===== src/rtl/nbit_cmp_serial.sv =====
// Multi-cycle signed/unsigned magnitude comparator.
// Scans the captured operands one D-bit digit per cycle, MSB first. It stops on the
// first digit that differs, or after the last digit when the operands are equal.
// Signed compares invert both MSBs at capture (offset-binary), so the scan is always unsigned.
module nbit_cmp_serial #(
  parameter int unsigned N = 32,
  parameter int unsigned D = 4
) (
  input  logic         clk,
  input  logic         rst,
  input  logic         start,
  input  logic [N-1:0] a,
  input  logic [N-1:0] b,
  input  logic         signed_mode,
  input  logic [1:0]   op,
  output logic         busy,
  output logic         done,
  output logic         result,
  output logic         lt,
  output logic         eq,
  output logic         gt
);

  localparam int unsigned NDig = N / D;
  localparam int unsigned KW   = (NDig > 1) ? $clog2(NDig) : 1;
  localparam logic [KW-1:0] KTop = KW'(NDig - 1);

  typedef enum logic [0:0] {StIdle, StScan} state_e;

  state_e        state_q, state_d;
  logic [KW-1:0] k_q, k_d;
  logic [N-1:0]  a_q, a_d, b_q, b_d;
  logic [1:0]    op_q, op_d;
  logic          done_q, done_d;
  logic          result_q, result_d;
  logic          lt_q, lt_d, eq_q, eq_d, gt_q, gt_d;

  logic [N-1:0]  a_shift, b_shift;
  logic [D-1:0]  a_dig, b_dig;

  // Map the decided relation onto the captured result op.
  function automatic logic sel_result(input logic [1:0] o, input logic l, input logic e);
    logic r;
    unique case (o)
      2'b00:   r = l;
      2'b01:   r = l | e;
      2'b10:   r = e;
      default: r = ~e;
    endcase
    return r;
  endfunction

  // Extract digit k of both captured operands.
  always_comb begin
    a_shift = a_q >> (int'(k_q) * int'(D));
    b_shift = b_q >> (int'(k_q) * int'(D));
    a_dig   = a_shift[D-1:0];
    b_dig   = b_shift[D-1:0];
  end

  // Next-state logic: capture on start, scan one digit per cycle, decide and return to idle.
  always_comb begin
    state_d  = state_q;
    k_d      = k_q;
    a_d      = a_q;
    b_d      = b_q;
    op_d     = op_q;
    done_d   = 1'b0;
    result_d = result_q;
    lt_d     = lt_q;
    eq_d     = eq_q;
    gt_d     = gt_q;
    unique case (state_q)
      StIdle: begin
        if (start) begin
          a_d        = a;
          b_d        = b;
          // Flipping both MSBs turns a two's-complement order into an unsigned one.
          a_d[N-1]   = a[N-1] ^ signed_mode;
          b_d[N-1]   = b[N-1] ^ signed_mode;
          op_d       = op;
          k_d        = KTop;
          state_d    = StScan;
        end
      end
      StScan: begin
        if (a_dig != b_dig) begin
          lt_d     = (a_dig < b_dig);
          gt_d     = (a_dig > b_dig);
          eq_d     = 1'b0;
          result_d = sel_result(op_q, a_dig < b_dig, 1'b0);
          done_d   = 1'b1;
          state_d  = StIdle;
        end else if (k_q == '0) begin
          lt_d     = 1'b0;
          gt_d     = 1'b0;
          eq_d     = 1'b1;
          result_d = sel_result(op_q, 1'b0, 1'b1);
          done_d   = 1'b1;
          state_d  = StIdle;
        end else begin
          k_d = k_q - 1'b1;
        end
      end
      default: state_d = StIdle;
    endcase
  end

  // State and output registers with synchronous reset.
  always_ff @(posedge clk) begin
    if (rst) begin
      state_q  <= StIdle;
      k_q      <= '0;
      a_q      <= '0;
      b_q      <= '0;
      op_q     <= '0;
      done_q   <= 1'b0;
      result_q <= 1'b0;
      lt_q     <= 1'b0;
      eq_q     <= 1'b0;
      gt_q     <= 1'b0;
    end else begin
      state_q  <= state_d;
      k_q      <= k_d;
      a_q      <= a_d;
      b_q      <= b_d;
      op_q     <= op_d;
      done_q   <= done_d;
      result_q <= result_d;
      lt_q     <= lt_d;
      eq_q     <= eq_d;
      gt_q     <= gt_d;
    end
  end

  assign busy   = (state_q == StScan);
  assign done   = done_q;
  assign result = result_q;
  assign lt     = lt_q;
  assign eq     = eq_q;
  assign gt     = gt_q;

endmodule


===== config.mk =====
export PLATFORM = asap7
export DESIGN_NAME = nbit_cmp_serial
export DESIGN_NICKNAME = d
export VERILOG_FILES = /design/src/rtl/nbit_cmp_serial.sv
export SDC_FILE = /design/constraint.sdc
export NUM_CORES = 1
export LEC_CHECK = 0
export ABC_AREA = 1
export BUFFER_PORTS_ARGS = -buffer_cell BUFx2_ASAP7_75t_R
export CAP_MARGIN = 20
export CORE_MARGIN = 2.5
export CORE_UTILIZATION = 35
export CORNER = WC
export CTS_CLUSTER_SIZE = 25
export DETAILED_ROUTE_END_ITERATION = 10
export SYNTH_ARGS = -nofsm -noshare
export SYNTH_HDL_FRONTEND = slang
export SYNTH_SLANG_ARGS = --single-unit

===== constraint.sdc =====
# times in ps, capacitances in fF
create_clock -name clk -period 1500 [get_ports clk]
set_clock_uncertainty 10 [all_clocks]
set_input_delay 225 -clock clk [delete_from_list [all_inputs] [get_ports clk]]
set_output_delay 225 -clock clk [all_outputs]
set_load 3 [all_outputs]

### Word level (Yosys, flattened, before mapping)

Index checks and enable logic that the tools add are counted.

| word-level totals | value |
|---|---|
| bits in registers | 75 |
| input bits | 70 |
| output and inout port bits | 6 |
| logic and storage cells | 52 |

| cells by class | value |
|---|---|
| add/sub/neg operators | 1 |
| magnitude comparators | 2 |
| equality and inequality tests | 6 |
| shift operators | 2 |
| muxes and demuxes | 19 |
| bitwise gates (word level) | 3 |
| reduce and logical (&&, ||, !) cells | 9 |

Operators with widths:

| cell | number |
|---|---|
| $shr A32 B5 Y4 | 2 |
| $mux W1 | 13 |
| $mux W3 | 3 |
| $ne A2 B2 Y1 const B | 3 |
| $pmux W3 S2 | 1 |
| $reduce_or A2 Y1 | 3 |
| $gt A4 B4 Y1 | 1 |
| $lt A4 B4 Y1 | 1 |
| $ne A4 B4 Y1 | 1 |
| $pmux W1 S2 | 2 |
| $reduce_and A2 Y1 | 2 |
| $logic_not A3 Y1 | 1 |
| $reduce_and A3 Y1 | 1 |
| $sub A3 B1 Y3 const B | 1 |
| $eq A2 B1 Y1 const B | 1 |
| $eq A2 B2 Y1 const B | 1 |
| $logic_not A2 Y1 | 1 |
| $reduce_bool A2 Y1 | 1 |
| $xor A1 B1 Y1 | 2 |
| $not A1 Y1 | 1 |

### Logic depth before layout (Yosys ltp)

Gate-level depths: netlist of run 1.

| logic depth | value |
|---|---|
| depth after elaboration | 5 |
| mapped depth | 15 |

### Least setup slack after synthesis of run 1

OpenSTA, ideal clock, no wires.

| timing | value |
|---|---|
| kind | register -> register |
| from | register k_q[0] |
| to | register gt_q, in the netlist gt |
| library setup time | 29.9 ps |
| arrival time | 487.0 ps |
| required time | 1460.1 ps |
| path slack | 973.1 ps |
| stages on the path, launching flop included | 13 |
| clock period less this slack | 526.9 ps |
| cell sequence | DFFHQNx1 BUFx12f BUFx12f NOR2x1 OAI21x1 AOI21x1 NOR2x1 XOR2x2 NOR2x2 NAND2x1 NOR2x1 OR3x1 AOI21x1 |

| between the ends | value |
|---|---|
| longest elaborated chain between the ends | 4 |

RTL lines:

| item | RTL line | RTL |
|---|---|---|
| start: declaration | 31 | `logic [KW-1:0] k_q, k_d;` |
| start signal: assignment | 124 | `k_q <= k_d;` |
| parallel branches: the longest is 4 deep, another holds $gt A4 B4 Y1 | - |  |
| end signal: assignment | 132 | `gt_q <= gt_d;` |
| end: declaration | 36 | `logic lt_q, lt_d, eq_q, eq_d, gt_q, gt_d;` |

Several ways; the timed one is not identified.
A chain may end at the register's enable or synchronous reset.

### Final worst setup path of run 1

| timing | value |
|---|---|
| from | register k_q[0] |
| to | register k_q[1] |

| between the ends | value |
|---|---|
| longest elaborated chain between the ends | 4 |

RTL lines:

| item | RTL line | RTL |
|---|---|---|
| $shr A32 B5 Y4 (tied with other cells) | 55 | `a_shift = a_q >> (int'(k_q) * int'(D));` |
| $ne A4 B4 Y1 / $mux W3 (equally long branches) | 87, 94 |  |
| $ne A2 B2 Y1 (no line) / $mux W3 (equally long branches) | - |  |
| $reduce_and A3 Y1 (no line) / $pmux W3 S2 (equally long branches) | - |  |

Several ways; a longest one is shown, not always the timed one. The select of a mux whose other input is x is not followed.

==> results of run 1 <==
## final timing paths
kind	to	slack [ps]
hold / removal	lt	70
hold reg to reg	lt	70
setup / recovery	k_q[1]	752
setup reg to reg	k_q[1]	752
## cells by family (layout without fill, tap and decap cells)
group,count (synthesis),in the layout,share of synthesized area [%]
DFF,75,75,34.6
buffers and inverters,110,120,13.6
and+or+nand+nor,153,153,22.4
AOI/OAI and AO/OA,156,156,28.2
xor gates and xnor gates,5,5,1.27
## metal layers
metal	share of wire, %	up-vias	global-route usage (%)
M7	0	-	0
M4	9.4	61	2.48
M6	0	0	0
M3	43	144	7.85
M1	-	1608	-
M5	8.1	0	2.88
M2	39	2021	9.23
## cell type report
cell class / count / area (um2)
clock buffer: 14 / 1.63
clock inverter: 2 / 0.175
fill: 876 / 111
inverter: 26 / 1.33
multi-input combinational: 314 / 32.8
sequential: 75 / 21.9
tap: 98 / 2.86
timing repair buffer: 78 / 5.70
## worst register-to-register path, delay by kind of cell (launching register included)
kind                      cells  stage delay, ps
AOI/OAI and AO/OA             3              73
and+or+nand+nor               7             234
xor gates and xnor gates      1              63
buffers and inverters         1             150
DFF                           1             201
## layout by cell type, fill, tap and decap left out, drive strengths merged
cell type	synthesis	layout
AND2	8	8
AO21	4	4
AOI21	53	53
BUF	84	92
DFFHQN	75	75
INV	26	28
NAND2	97	97
NAND3	2	2
NOR2	42	42
NOR3	1	1
OA21	18	18
OA211	48	48
OAI21	32	32
OAI22	1	1
OR2	2	2
OR3	1	1
XNOR2	2	2
XOR2	3	3
## flip-flops by register name, summed over array words and instances (netlist names)
register / flops
a_q: 32
b_q: 32
k_q: 3
op_q: 2
busy: 1
done: 1
eq: 1
gt: 1
lt: 1
result: 1
## through the flow
| stage | std cells | setup slack (ps) | total power, mW |
|---|---|---|---|
| 2_1_floorplan | 499 | 973 | 0.0960 |
| 3_3_place_gp | 591 | 784 | 0.0969 |
| 3_5_place_dp | 591 | 772 | 0.0972 |
| 4_1_cts | 607 | 768 | 0.128 |
| 5_1_grt | 607 | 733 | 0.132 |
| 6_report | 607 | 752 | 0.127 |
## power groups by stage
stage | clock, mW | combinational, mW | sequential [mW]
5_1_grt | 0.0341 | 0.0398 | 0.0582
3_5_place_dp | 0 | 0.0376 | 0.0597
3_3_place_gp | 0 | 0.0373 | 0.0597
6_report | 0.0319 | 0.0374 | 0.0578
4_1_cts | 0.0325 | 0.0377 | 0.0579
2_1_floorplan | 0 | 0.0391 | 0.0569
==> flow_summary.html, run 1 <==
<table>
<tr><th>Metric</th><th>Value</th></tr>
<tr><th colspan="2">Status</th></tr>
<tr><td>Run status</td><td>finished clean</td></tr>
<tr><th colspan="2">Die</th></tr>
<tr><td>Initial standard-cell utilization of the core</td><td>between 30% and 40%</td></tr>
<tr><td>Core Rows</td><td>49</td></tr>
<tr><td>Die outline height</td><td>between 15 and 20 um</td></tr>
<tr><td>Die area</td><td>340 um2</td></tr>
<tr><td>Count of boundary I/O pins</td><td>76</td></tr>
<tr><td>Die Width</td><td>18.4 um</td></tr>
<tr><td>Placeable core region</td><td>177 um2</td></tr>
<tr><th colspan="2">Critical path</th></tr>
<tr><td>Nature of the critical path startpoint</td><td>flop</td></tr>
<tr><td>Origin of the critical flop-to-flop path</td><td>k_q[0]</td></tr>
<tr><td>Number of cells on the critical path</td><td>12</td></tr>
<tr><td>Ordered list of cells on the worst path</td><td>INVx4 -&gt; NAND2x1 -&gt; NAND2x1 -&gt; AOI21x1 -&gt; NOR2x1 -&gt; XOR2x2 -&gt; NOR2x2 -&gt; NAND2x1 -&gt; NOR3x1 -&gt; AOI21x1 -&gt; NAND2x1 -&gt; AOI21x1</td></tr>
<tr><td>Maximum fanout count along the critical path</td><td>40</td></tr>
<tr><td>Timing startpoint of the critical path</td><td>k_q[0]</td></tr>
<tr><td>Kind of cell with the highest combined delay on the critical path</td><td>simple AND/OR/NAND/NOR gates</td></tr>
<tr><td>Worst endpoint required time</td><td>approximately 1600 ps</td></tr>
<tr><td>Cell depth of the worst flop-to-flop path</td><td>12</td></tr>
<tr><td>Crit path kind</td><td>flop to flop</td></tr>
<tr><td>Arrival time worst endpoint</td><td>between 800 and 900 ps</td></tr>
<tr><td>Crit. End Element</td><td>flop</td></tr>
<tr><td>Critical path buffer and inverter count</td><td>1</td></tr>
<tr><td>Most used cell, CP</td><td>NAND2x1_ASAP7_75t_R</td></tr>
<tr><td>Critical Path Max Stage Delay</td><td>approximately 200 ps</td></tr>
<tr><td>Slowest library cell on the worst path</td><td>DFFHQNx3_ASAP7_75t_R</td></tr>
<tr><th colspan="2">Cells and area</th></tr>
<tr><td>Layout overhead on the synthesized area</td><td>4.93%</td></tr>
<tr><td>Util after Layout</td><td>between 30% and 40%</td></tr>
<tr><td>Area of all placed cells without fillers</td><td>66.4 um2</td></tr>
<tr><td>Share of final-layout standard cells stronger than drive strength 1</td><td>between 30% and 40%</td></tr>
<tr><td>Antenna Diode Count</td><td>0</td></tr>
<tr><td>Post-layout net count</td><td>approximately 570</td></tr>
<tr><th colspan="2">Timing</th></tr>
<tr><td>Max-slew headroom</td><td>around 13%</td></tr>
<tr><td>Unrepaired setup endpoints after global routing</td><td>false</td></tr>
<tr><td>Final setup violation count</td><td>0</td></tr>
<tr><td>Final worst path period need</td><td>748 ps</td></tr>
<tr><td>Final-layout setup total negative slack</td><td>0 ps</td></tr>
<tr><td>Actual slew at the worst max-slew pin</td><td>between 200 and 300 ps</td></tr>
<tr><td>Achievable frequency</td><td>around 1300 MHz</td></tr>
<tr><td>Post-route clock period utilization</td><td>roughly 50%</td></tr>
<tr><td>Final hold viol count</td><td>0</td></tr>
<tr><td>Final-report max-slew violation count</td><td>0</td></tr>
<tr><td>Hold Worst Slack</td><td>~70 ps</td></tr>
<tr><th colspan="2">Clock tree</th></tr>
<tr><td>Cell chosen for the clock root</td><td>BUFx4_ASAP7_75t_R</td></tr>
<tr><td>CTS sink cnt</td><td>75</td></tr>
<tr><td>Clock transition at the registers of the reported paths</td><td>approximately 35 ps</td></tr>
<tr><td>CTS tree</td><td>built</td></tr>
<tr><td>Cts bufs inserted</td><td>9</td></tr>
<tr><td>Setup Fix Bufs, Post-CTS</td><td>0</td></tr>
<tr><td>Hold bufs inserted after CTS</td><td>0</td></tr>
<tr><td>Later-pin clock latency in the skew report</td><td>92 ps</td></tr>
<tr><td>Post-cts repair resize count</td><td>0</td></tr>
<tr><td>Count of H-tree levels built during CTS</td><td>3</td></tr>
<tr><td>Maximum buffer depth of the clock tree</td><td>2</td></tr>
<tr><th colspan="2">Synthesis</th></tr>
<tr><td>Synth unique cells</td><td>29</td></tr>
<tr><td>Cell with the most instances after synthesis</td><td>NAND2x1_ASAP7_75t_R</td></tr>
<tr><td>Cell types occupying the most area after synthesis</td><td>DFFHQNx1_ASAP7_75t_R, NAND2x1_ASAP7_75t_R, AOI21x1_ASAP7_75t_R</td></tr>
<tr><td>Post-Syn Nets</td><td>approximately 570</td></tr>
<tr><td>Most area-hungry cell type in the Yosys netlist</td><td>DFFHQNx1_ASAP7_75t_R</td></tr>
<tr><td>Proportion of synthesized chip area in sequential cells</td><td>roughly a third</td></tr>
<tr><td>Most common library cells after synthesis</td><td>NAND2x1_ASAP7_75t_R, DFFHQNx1_ASAP7_75t_R, BUFx2_ASAP7_75t_R, AOI21x1_ASAP7_75t_R, OA211x2_ASAP7_75t_R</td></tr>
<tr><td>Post-synthesis async set-or-reset flop share</td><td>0%</td></tr>
<tr><td>Avg Cell Area, Syn</td><td>approximately 0.13 um2</td></tr>
<tr><td>Share of the synthesized area in the top cell type</td><td>34.6%</td></tr>
<tr><td>Post-Syn Instances</td><td>approximately 500</td></tr>
<tr><td>Area of the mapped netlist</td><td>about 63 um2</td></tr>
<tr><td>Flip-flop and latch count after synthesis</td><td>75</td></tr>
<tr><td>Number of warning messages in the yosys log</td><td>1</td></tr>
<tr><td>Most used flip-flop cell after synthesis</td><td>DFFHQNx1_ASAP7_75t_R</td></tr>
<tr><th colspan="2">Route</th></tr>
<tr><td>Wire length after detailed routing</td><td>about 1.2 mm</td></tr>
<tr><td>Routed via count</td><td>approximately 3800</td></tr>
<tr><td>Sum of routed wire segments on M2</td><td>480 um</td></tr>
<tr><td>DRC violations left</td><td>0</td></tr>
<tr><td>Routed M3 length</td><td>536 um</td></tr>
<tr><td>Antenna-violating nets left</td><td>0</td></tr>
<tr><td>Drt first-iter violations</td><td>about 120</td></tr>
<tr><td>Count of TritonRoute iterations in the first routing pass</td><td>4</td></tr>
<tr><td>Via-to-Cell Ratio</td><td>6.32</td></tr>
<tr><td>Wire length per cell after detailed routing</td><td>2.03 um</td></tr>
<tr><td>WL M4</td><td>roughly 120 um</td></tr>
<tr><th colspan="2">Run</th></tr>
<tr><td>Max Cap Viol</td><td>0</td></tr>
<tr><th colspan="2">Global route</th></tr>
<tr><td>Remaining global-route overflow</td><td>0</td></tr>
<tr><td>Global-route usage over all layers</td><td>~4.5%</td></tr>
<tr><td>Wire length of the first global-routing pass</td><td>~2.0 mm</td></tr>
<tr><td>Number of global-route vias before repair</td><td>~3800</td></tr>
<tr><td>Largest net degree at the start of global routing</td><td>76</td></tr>
<tr><th colspan="2">Pwr</th></tr>
<tr><td>Internal</td><td>between 0.08 and 0.09 mW</td></tr>
<tr><td>Clock power frac</td><td>about a quarter</td></tr>
<tr><td>Net switching power</td><td>~0.042 mW</td></tr>
<tr><td>Proportion of power drawn by flip-flops and latches</td><td>between 40% and 50%</td></tr>
<tr><td>LEAKAGE</td><td>707 nW</td></tr>
<tr><td>Total power per unit cell area</td><td>1910 mW/mm2</td></tr>
<tr><td>Net switching fraction of the power</td><td>33.2%</td></tr>
<tr><td>VDD IR-drop max</td><td>between 400 and 500 uV</td></tr>
<tr><td>Part of the total power dissipated in combinational logic</td><td>~30%</td></tr>
<tr><th colspan="2">Placement</th></tr>
<tr><td>Standard cell area after detailed placement</td><td>64.6 um2</td></tr>
<tr><td>Half-perimeter wire length after placement</td><td>~940 um</td></tr>
<tr><td>Number of port buffers</td><td>75</td></tr>
<tr><td>Final weighted congestion in routability-driven placement</td><td>roughly 0.54</td></tr>
<tr><th colspan="2">Min path</th></tr>
<tr><td>Worst hold path startpoint</td><td>lt</td></tr>
<tr><td>Worst hold path cell count</td><td>1</td></tr>
<tr><td>Worst min-delay path category</td><td>flop to flop</td></tr>
</table>
Power figures use the tool's default switching activity.
==> inputs of run 2 (changes only) <==
- ABC_AREA: 1 -> 0
- clock period: 1500 -> 679 ps (I/O delays scaled with it)
==> flow_summary.html, run 2 <==
<table>
<tr><th>Metric</th><th>Value</th></tr>
<tr><th colspan="2">Critical path</th></tr>
<tr><td>Maximum fanout count along the critical path</td><td>24</td></tr>
<tr><td>Crit. End Element</td><td>flop</td></tr>
<tr><td>Critical path buffer and inverter count</td><td>3</td></tr>
<tr><td>Crit path kind</td><td>flop to flop</td></tr>
<tr><td>Worst endpoint required time</td><td>roughly 760 ps</td></tr>
<tr><td>Slowest library cell on the worst path</td><td>DFFHQNx2_ASAP7_75t_R</td></tr>
<tr><td>Critical Path Max Stage Delay</td><td>100 ps</td></tr>
<tr><td>Ordered list of cells on the worst path</td><td>INVx2 -&gt; BUFx3 -&gt; AO21x1 -&gt; OA22x2 -&gt; OA211x2 -&gt; XNOR2x2 -&gt; OR4x1 -&gt; BUFx2 -&gt; OR3x1 -&gt; OA211x2 -&gt; OA31x2</td></tr>
<tr><td>Kind of cell with the highest combined delay on the critical path</td><td>compound AO/OA/AOI/OAI gates</td></tr>
<tr><td>Most used cell, CP</td><td>OA211x2_ASAP7_75t_R</td></tr>
<tr><td>Arrival time worst endpoint</td><td>~730 ps</td></tr>
<tr><td>Nature of the critical path startpoint</td><td>flop</td></tr>
<tr><th colspan="2">Synthesis</th></tr>
<tr><td>Cell types occupying the most area after synthesis</td><td>DFFHQNx1_ASAP7_75t_R, OA211x2_ASAP7_75t_R, NAND2x1_ASAP7_75t_R</td></tr>
<tr><td>Avg Cell Area, Syn</td><td>0.125 um2</td></tr>
<tr><td>Share of the synthesized area in the top cell type</td><td>around two fifths</td></tr>
<tr><td>Post-Syn Instances</td><td>459</td></tr>
<tr><td>Most common library cells after synthesis</td><td>BUFx2_ASAP7_75t_R, OA211x2_ASAP7_75t_R, NAND2x1_ASAP7_75t_R, DFFHQNx1_ASAP7_75t_R, AND2x2_ASAP7_75t_R</td></tr>
<tr><td>Cell with the most instances after synthesis</td><td>BUFx2_ASAP7_75t_R</td></tr>
<tr><td>Synth unique cells</td><td>31</td></tr>
<tr><td>Post-synthesis async set-or-reset flop share</td><td>0%</td></tr>
<tr><td>Post-Syn Nets</td><td>529</td></tr>
<tr><td>Flip-flop and latch count after synthesis</td><td>between 70 and 80</td></tr>
<tr><td>Proportion of synthesized chip area in sequential cells</td><td>38.0%</td></tr>
<tr><td>Number of warning messages in the yosys log</td><td>1</td></tr>
<tr><td>Most used flip-flop cell after synthesis</td><td>DFFHQNx1_ASAP7_75t_R</td></tr>
<tr><td>Area of the mapped netlist</td><td>between 50 and 60 um2</td></tr>
<tr><td>Most area-hungry cell type in the Yosys netlist</td><td>DFFHQNx1_ASAP7_75t_R</td></tr>
<tr><th colspan="2">Die</th></tr>
<tr><td>Initial standard-cell utilization of the core</td><td>a little over a third</td></tr>
<tr><td>Die area</td><td>approximately 320 um2</td></tr>
<tr><td>Die outline height</td><td>about 18 um</td></tr>
<tr><td>Die Width</td><td>about 18 um</td></tr>
<tr><td>Core Rows</td><td>between 40 and 50</td></tr>
<tr><td>Count of boundary I/O pins</td><td>76</td></tr>
<tr><td>Placeable core region</td><td>between 150 and 200 um2</td></tr>
<tr><th colspan="2">Pwr</th></tr>
<tr><td>VDD IR-drop max</td><td>just over 900 uV</td></tr>
<tr><td>Internal</td><td>between 0.15 and 0.2 mW</td></tr>
<tr><td>Final Total Pwr</td><td>between 0.2 and 0.3 mW</td></tr>
<tr><td>Part of the total power dissipated in combinational logic</td><td>between 20 and 30%</td></tr>
<tr><td>Clock power frac</td><td>about a quarter</td></tr>
<tr><td>Net switching fraction of the power</td><td>a little over a quarter</td></tr>
<tr><td>LEAKAGE</td><td>approximately 640 nW</td></tr>
<tr><td>Net switching power</td><td>approximately 0.070 mW</td></tr>
<tr><td>Proportion of power drawn by flip-flops and latches</td><td>a little under half</td></tr>
<tr><td>Total power per unit cell area</td><td>around 4200 mW/mm2</td></tr>
<tr><th colspan="2">Route</th></tr>
<tr><td>Drt first-iter violations</td><td>142</td></tr>
<tr><td>Wire length after detailed routing</td><td>1.18 mm</td></tr>
<tr><td>Routed via count</td><td>about 3600</td></tr>
<tr><td>WL M4</td><td>~140 um</td></tr>
<tr><td>Via-to-Cell Ratio</td><td>roughly 6.6</td></tr>
<tr><td>Count of TritonRoute iterations in the first routing pass</td><td>4</td></tr>
<tr><td>Antenna-violating nets left</td><td>0</td></tr>
<tr><td>Routed M3 length</td><td>451 um</td></tr>
<tr><td>Wire length per cell after detailed routing</td><td>around 2.1 um</td></tr>
<tr><td>Sum of routed wire segments on M2</td><td>480 um</td></tr>
<tr><td>DRC violations left</td><td>0</td></tr>
<tr><th colspan="2">Cells and area</th></tr>
<tr><td>Util after Layout</td><td>38.1%</td></tr>
<tr><td>Top Registers</td><td>a_q (32), b_q (32), k_q (3)</td></tr>
<tr><td>Layout overhead on the synthesized area</td><td>4.79%</td></tr>
<tr><td>Area of all placed cells without fillers</td><td>between 60 and 70 um2</td></tr>
<tr><td>Antenna Diode Count</td><td>0</td></tr>
<tr><td>Most used cells in the layout excluding fill and tap cells</td><td>OA211x2_ASAP7_75t_R, BUFx2_ASAP7_75t_R, NAND2x1_ASAP7_75t_R</td></tr>
<tr><td>Share of final-layout standard cells stronger than drive strength 1</td><td>between 50% and 60%</td></tr>
<tr><td>Post-layout net count</td><td>523</td></tr>
<tr><th colspan="2">Timing</th></tr>
<tr><td>Actual slew at the worst max-slew pin</td><td>between 200 and 300 ps</td></tr>
<tr><td>Max-slew headroom</td><td>between 10% and 20%</td></tr>
<tr><td>Final-layout setup total negative slack</td><td>0 ps</td></tr>
<tr><td>Final-report max-slew violation count</td><td>0</td></tr>
<tr><td>Final setup margin</td><td>roughly 28 ps</td></tr>
<tr><td>Unrepaired setup endpoints after global routing</td><td>false</td></tr>
<tr><td>Final setup violation count</td><td>0</td></tr>
<tr><td>Final hold viol count</td><td>0</td></tr>
<tr><td>Final worst path period need</td><td>approximately 650 ps</td></tr>
<tr><td>Achievable frequency</td><td>1540 MHz</td></tr>
<tr><td>Post-route clock period utilization</td><td>a little over nine tenths</td></tr>
<tr><th colspan="2">Placement</th></tr>
<tr><td>Number of port buffers</td><td>75</td></tr>
<tr><td>Setup slack after placement</td><td>29.6 ps</td></tr>
<tr><td>Final weighted congestion in routability-driven placement</td><td>0.551</td></tr>
<tr><td>Standard cell area after detailed placement</td><td>58.7 um2</td></tr>
<tr><td>Half-perimeter wire length after placement</td><td>882 um</td></tr>
<tr><th colspan="2">Clock tree</th></tr>
<tr><td>Later-pin clock latency in the skew report</td><td>slightly above 90 ps</td></tr>
<tr><td>Cts bufs inserted</td><td>9</td></tr>
<tr><td>Hold bufs inserted after CTS</td><td>0</td></tr>
<tr><td>Setup Fix Bufs, Post-CTS</td><td>0</td></tr>
<tr><td>Clock transition at the registers of the reported paths</td><td>34 ps</td></tr>
<tr><td>Count of H-tree levels built during CTS</td><td>3</td></tr>
<tr><td>Cell chosen for the clock root</td><td>BUFx4_ASAP7_75t_R</td></tr>
<tr><td>Post-cts repair resize count</td><td>0</td></tr>
<tr><td>CTS tree</td><td>built</td></tr>
<tr><td>CTS sink cnt</td><td>75</td></tr>
<tr><td>Maximum buffer depth of the clock tree</td><td>2</td></tr>
<tr><th colspan="2">Global route</th></tr>
<tr><td>Remaining global-route overflow</td><td>0</td></tr>
<tr><td>Wire length of the first global-routing pass</td><td>1.82 mm</td></tr>
<tr><td>Number of global-route vias before repair</td><td>3511</td></tr>
<tr><td>Global-route usage over all layers</td><td>under 10%</td></tr>
<tr><td>Largest net degree at the start of global routing</td><td>85</td></tr>
<tr><th colspan="2">Run</th></tr>
<tr><td>Max Cap Viol</td><td>0</td></tr>
<tr><th colspan="2">Min path</th></tr>
<tr><td>Worst min-delay path category</td><td>input pin to flop</td></tr>
<tr><th colspan="2">Status</th></tr>
<tr><td>Run status</td><td>finished clean</td></tr>
</table>
## run 2: cell types whose count changed in the layout (fill, tap and decap cells not counted), moves of 10 or more
cell                 before  now
NOR2x1_ASAP7_75t_R       39    2
AOI21x1_ASAP7_75t_R      53    5
OR3x1_ASAP7_75t_R         1   11
AND2x2_ASAP7_75t_R        8   30
AO21x1_ASAP7_75t_R        4   23
NAND2x1_ASAP7_75t_R      93   80
OAI21x1_ASAP7_75t_R      32    1
OA211x2_ASAP7_75t_R      48   82
OA21x2_ASAP7_75t_R       18    1
## run 2: path summary, 6_finish.rpt
| path | cells past startpoint | slack, ps | to | start |
|---|---|---|---|---|
| worst max-delay path | 11 | 28 | result | k_q[0] |
| worst min-delay path | 2 | 35 | k_q[0] | rst |
| worst max register to register | 11 | 28 | result | k_q[0] |
| worst min register to register | 3 | 94 | gt | gt |
## run 2: per-stage QoR
stage                     std cells  hold slack (ps)
after floorplan                 459             88.6
after global placement          534             92.1
after detailed placement        534             93.8
after CTS                       549             29.0
after global routing            549             29.9
final                           549             35.1
## run 2: layout make-up
| type | instances | area, um2 |
|---|---|---|
| Tap cell | 92 | 2.68 |
| Clock inverter | 1 | 0.0729 |
| Fill cell | 800 | 98.0 |
| Timing Repair Buffer | 84 | 6.24 |
| Clock buffer | 14 | 1.50 |
| Sequential cell | 75 | 21.9 |
| Multi-Input combinational cell | 262 | 26.9 |
| Inverter | 21 | 0.948 |
## run 2: per-layer routing
| layer | vias to the layer above | GRT usage [%] |
|---|---|---|
| M1 | 1483 | - |
| M6 | 0 | 0 |
| M4 | 64 | 3.16 |
| M5 | 2 | 3.26 |
| M3 | 173 | 7.06 |
| M2 | 1904 | 9.39 |
| M7 | - | 0 |
## run 2: cell families (layout without fill, tap and decap cells)
logic type / Yosys count / count (layout) / share of synthesized area (%)
adders and majority gates: 2 / 2 / 0.457
AOI/OAI and AO/OA: 122 / 122 / 24.2
DFF: 75 / 75 / 38.0
xor gates and xnor gates: 7 / 7 / 1.98
buffers and inverters: 122 / 120 / 15.1
and+or+nand+nor: 131 / 131 / 20.1
## run 2: power groups by stage
stage          combinational (mW)  clock, mW  sequential (mW)
2_1_floorplan              0.0682          0            0.123
3_3_place_gp               0.0692          0            0.125
3_5_place_dp               0.0697          0            0.125
4_1_cts                    0.0700     0.0645            0.121
5_1_grt                    0.0738     0.0680            0.122
6_report                   0.0699     0.0632            0.121
==> inputs of run 3 (changes only) <==
- CORE_ASPECT_RATIO: unset -> 0.8
- REMOVE_ABC_BUFFERS: unset -> 1
==> flow_summary.html, run 3 (synthesis results as in run 2) <==
<table>
<tr><th>Metric</th><th>Value</th></tr>
<tr><th colspan="2">Status</th></tr>
<tr><td>Run status</td><td>finished clean</td></tr>
<tr><th colspan="2">Min path</th></tr>
<tr><td>Worst hold path cell count</td><td>2</td></tr>
<tr><td>Capture endpoint of the worst hold path</td><td>k_q[0]</td></tr>
<tr><td>Worst hold path startpoint</td><td>rst</td></tr>
<tr><td>Worst min-delay path category</td><td>input pin to flop</td></tr>
<tr><th colspan="2">Clock tree</th></tr>
<tr><td>Count of H-tree levels built during CTS</td><td>3</td></tr>
<tr><td>Hold bufs inserted after CTS</td><td>0</td></tr>
<tr><td>CTS sink cnt</td><td>between 70 and 80</td></tr>
<tr><td>Setup Fix Bufs, Post-CTS</td><td>0</td></tr>
<tr><td>Later-pin clock latency in the skew report</td><td>roughly 92 ps</td></tr>
<tr><td>Post-cts repair resize count</td><td>0</td></tr>
<tr><td>Cell chosen for the clock root</td><td>BUFx4_ASAP7_75t_R</td></tr>
<tr><td>Cts bufs inserted</td><td>9</td></tr>
<tr><td>Maximum buffer depth of the clock tree</td><td>2</td></tr>
<tr><td>CTS tree</td><td>built</td></tr>
<tr><td>Clock transition at the registers of the reported paths</td><td>approximately 36 ps</td></tr>
<tr><th colspan="2">Critical path</th></tr>
<tr><td>Critical Path Max Stage Delay</td><td>about 100 ps</td></tr>
<tr><td>R2r setup slk</td><td>17 ps</td></tr>
<tr><td>Crit path kind</td><td>flop to flop</td></tr>
<tr><td>Maximum fanout count along the critical path</td><td>37</td></tr>
<tr><td>Nature of the critical path startpoint</td><td>flop</td></tr>
<tr><td>Slowest library cell on the worst path</td><td>DFFHQNx2_ASAP7_75t_R</td></tr>
<tr><td>Arrival time worst endpoint</td><td>around 730 ps</td></tr>
<tr><td>Kind of cell with the highest combined delay on the critical path</td><td>simple AND/OR/NAND/NOR gates</td></tr>
<tr><td>Crit. End Element</td><td>flop</td></tr>
<tr><td>Worst endpoint required time</td><td>about 740 ps</td></tr>
<tr><td>Origin of the critical flop-to-flop path</td><td>k_q[0]</td></tr>
<tr><td>Ordered list of cells on the worst path</td><td>BUFx6f -&gt; AND2x2 -&gt; AO21x1 -&gt; OR3x1 -&gt; OA211x2 -&gt; XNOR2x1 -&gt; OR4x1 -&gt; OR4x1 -&gt; NAND3x1 -&gt; OA211x2</td></tr>
<tr><td>Capture point of the worst reg-to-reg path</td><td>k_q[1]</td></tr>
<tr><td>Cell depth of the worst flop-to-flop path</td><td>10</td></tr>
<tr><td>Critical path buffer and inverter count</td><td>1</td></tr>
<tr><th colspan="2">Cells and area</th></tr>
<tr><td>Most common library cell in the layout ignoring fill and taps</td><td>OA211x2_ASAP7_75t_R</td></tr>
<tr><td>Util after Layout</td><td>approximately 38%</td></tr>
<tr><td>Antenna Diode Count</td><td>0</td></tr>
<tr><td>Most used cells in the layout excluding fill and tap cells</td><td>OA211x2_ASAP7_75t_R, NAND2x1_ASAP7_75t_R, BUFx2_ASAP7_75t_R</td></tr>
<tr><td>Layout overhead on the synthesized area</td><td>5.45%</td></tr>
<tr><td>Top Registers</td><td>a_q (32), b_q (32), k_q (3)</td></tr>
<tr><td>Share of final-layout standard cells stronger than drive strength 1</td><td>approximately half</td></tr>
<tr><td>Area of all placed cells without fillers</td><td>60.6 um2</td></tr>
<tr><td>Cell Count, Final, Fillers Out</td><td>540</td></tr>
<tr><td>Number of filler instances in the final layout</td><td>810</td></tr>
<tr><td>Post-layout net count</td><td>between 500 and 600</td></tr>
<tr><th colspan="2">Pwr</th></tr>
<tr><td>Proportion of power drawn by flip-flops and latches</td><td>44.5%</td></tr>
<tr><td>LEAKAGE</td><td>652 nW</td></tr>
<tr><td>Internal</td><td>approximately 0.20 mW</td></tr>
<tr><td>Net switching power</td><td>0.0737 mW</td></tr>
<tr><td>Total power per unit cell area</td><td>4480 mW/mm2</td></tr>
<tr><td>Part of the total power dissipated in combinational logic</td><td>approximately a quarter</td></tr>
<tr><td>VDD IR-drop max</td><td>1260 uV</td></tr>
<tr><td>Final Total Pwr</td><td>~0.27 mW</td></tr>
<tr><td>Clock power frac</td><td>29.8%</td></tr>
<tr><td>Net switching fraction of the power</td><td>between 20% and 30%</td></tr>
<tr><th colspan="2">Timing</th></tr>
<tr><td>Unrepaired setup endpoints after global routing</td><td>false</td></tr>
<tr><td>Final setup margin</td><td>~17 ps</td></tr>
<tr><td>Achievable frequency</td><td>~1500 MHz</td></tr>
<tr><td>Final setup violation count</td><td>0</td></tr>
<tr><td>Final-report max-slew violation count</td><td>0</td></tr>
<tr><td>Final hold viol count</td><td>0</td></tr>
<tr><td>Final worst path period need</td><td>662 ps</td></tr>
<tr><td>Post-route clock period utilization</td><td>between 90% and 100%</td></tr>
<tr><td>Actual slew at the worst max-slew pin</td><td>about 300 ps</td></tr>
<tr><td>Max-slew headroom</td><td>between 6 and 7%</td></tr>
<tr><th colspan="2">Placement</th></tr>
<tr><td>Setup slack after placement</td><td>~31 ps</td></tr>
<tr><td>Half-perimeter wire length after placement</td><td>between 800 and 900 um</td></tr>
<tr><td>Cell count after placement</td><td>between 500 and 600</td></tr>
<tr><td>Number of port buffers</td><td>75</td></tr>
<tr><td>Final weighted congestion in routability-driven placement</td><td>between 0.5 and 0.6</td></tr>
<tr><td>Standard cell area after detailed placement</td><td>58.5 um2</td></tr>
<tr><th colspan="2">Global route</th></tr>
<tr><td>Largest net degree at the start of global routing</td><td>between 90 and 100</td></tr>
<tr><td>Wire length of the first global-routing pass</td><td>roughly 1.8 mm</td></tr>
<tr><td>Busiest layer in global routing</td><td>M2</td></tr>
<tr><td>Global-route usage over all layers</td><td>under 10%</td></tr>
<tr><td>Fraction of M2 tracks used by global routing</td><td>about a tenth</td></tr>
<tr><td>M4 GRT Util</td><td>2.94%</td></tr>
<tr><td>M3 track demand over resource</td><td>around 6.6%</td></tr>
<tr><td>Number of global-route vias before repair</td><td>3456</td></tr>
<tr><td>Remaining global-route overflow</td><td>0</td></tr>
<tr><th colspan="2">Die</th></tr>
<tr><td>Placeable core region</td><td>about 160 um2</td></tr>
<tr><td>Die Width</td><td>between 15 and 20 um</td></tr>
<tr><td>Die outline height</td><td>~16 um</td></tr>
<tr><td>Initial standard-cell utilization of the core</td><td>between 30% and 40%</td></tr>
<tr><td>Count of boundary I/O pins</td><td>76</td></tr>
<tr><td>Core Rows</td><td>between 40 and 50</td></tr>
<tr><td>Die area</td><td>318 um2</td></tr>
<tr><th colspan="2">Route</th></tr>
<tr><td>Wire length per cell after detailed routing</td><td>between 2 and 2.5 um</td></tr>
<tr><td>Count of TritonRoute iterations in the first routing pass</td><td>4</td></tr>
<tr><td>Via-to-Cell Ratio</td><td>between 6 and 7</td></tr>
<tr><td>DRC violations left</td><td>0</td></tr>
<tr><td>Antenna-violating nets left</td><td>0</td></tr>
<tr><td>Routed via count</td><td>approximately 3600</td></tr>
<tr><td>Drt first-iter violations</td><td>119</td></tr>
<tr><td>Wire length after detailed routing</td><td>about 1.2 mm</td></tr>
<tr><th colspan="2">Run</th></tr>
<tr><td>Max Cap Viol</td><td>0</td></tr>
</table>
## run 3: cell count changes in the layout (fill, tap and decap cells not counted), sizes merged
cell / delta
INV: +2
BUF: -1
## run 3: worst register-to-register path: cells and delay by family, from the launching register on
kind,cells,stage delay [ps]
AND/OR/NAND/NOR,5,297
flip-flops,1,104
XOR/XNOR,1,37
AO/OA/AOI/OAI,3,145
buffers and inverters,1,51
## run 3: final cells by class
type / instances / area, um2 / area share, %
clock inverters: 3 / 0.277 / 0.457
well taps: 82 / 2.39 / 3.94
multi-input cells: 262 / 26.9 / 44.4
inverters: 21 / 0.948 / 1.56
clock buffers: 13 / 1.88 / 3.10
repair buffers: 84 / 6.33 / 10.4
flip-flops and latches: 75 / 21.9 / 36.1
## run 3: per-layer routing
layer / wire, um / up-vias
M1: - / 1483
M2: 498 / 1900
M3: 429 / 151
M4: 129 / 55
M5: 95 / 0
M6: 0 / 0
M7: 0 / -
## run 3: power by group through the flow
stage | sequential, mW | clock, mW | combinational, mW
floorplan | 0.125 | 0 | 0.0625
global placement | 0.125 | 0 | 0.0694
detailed placement | 0.125 | 0 | 0.0698
CTS | 0.121 | 0.0821 | 0.0701
global route | 0.121 | 0.0852 | 0.0739
finish | 0.121 | 0.0810 | 0.0698
## run 3: worst max path at each step
stage	cells after the start	from	endpoint	slack, ps
after global routing	10	k_q[0]	k_q[1]	9
after floorplan	2	busy	a_q[31]	-330
after global placement	10	k_q[0]	k_q[1]	32
after CTS	10	k_q[0]	k_q[1]	31
after detailed placement	10	k_q[0]	k_q[1]	31
final	10	k_q[0]	k_q[1]	17
## run 3: per-stage QoR
step / hold slack (ps) / TNS [ps]
after floorplan: 83.2 / -22631
after global placement: 92.1 / 0
after detailed placement: 94.1 / 0
after CTS: 31.4 / 0
after global routing: 30.9 / 0
final: 33.8 / 0
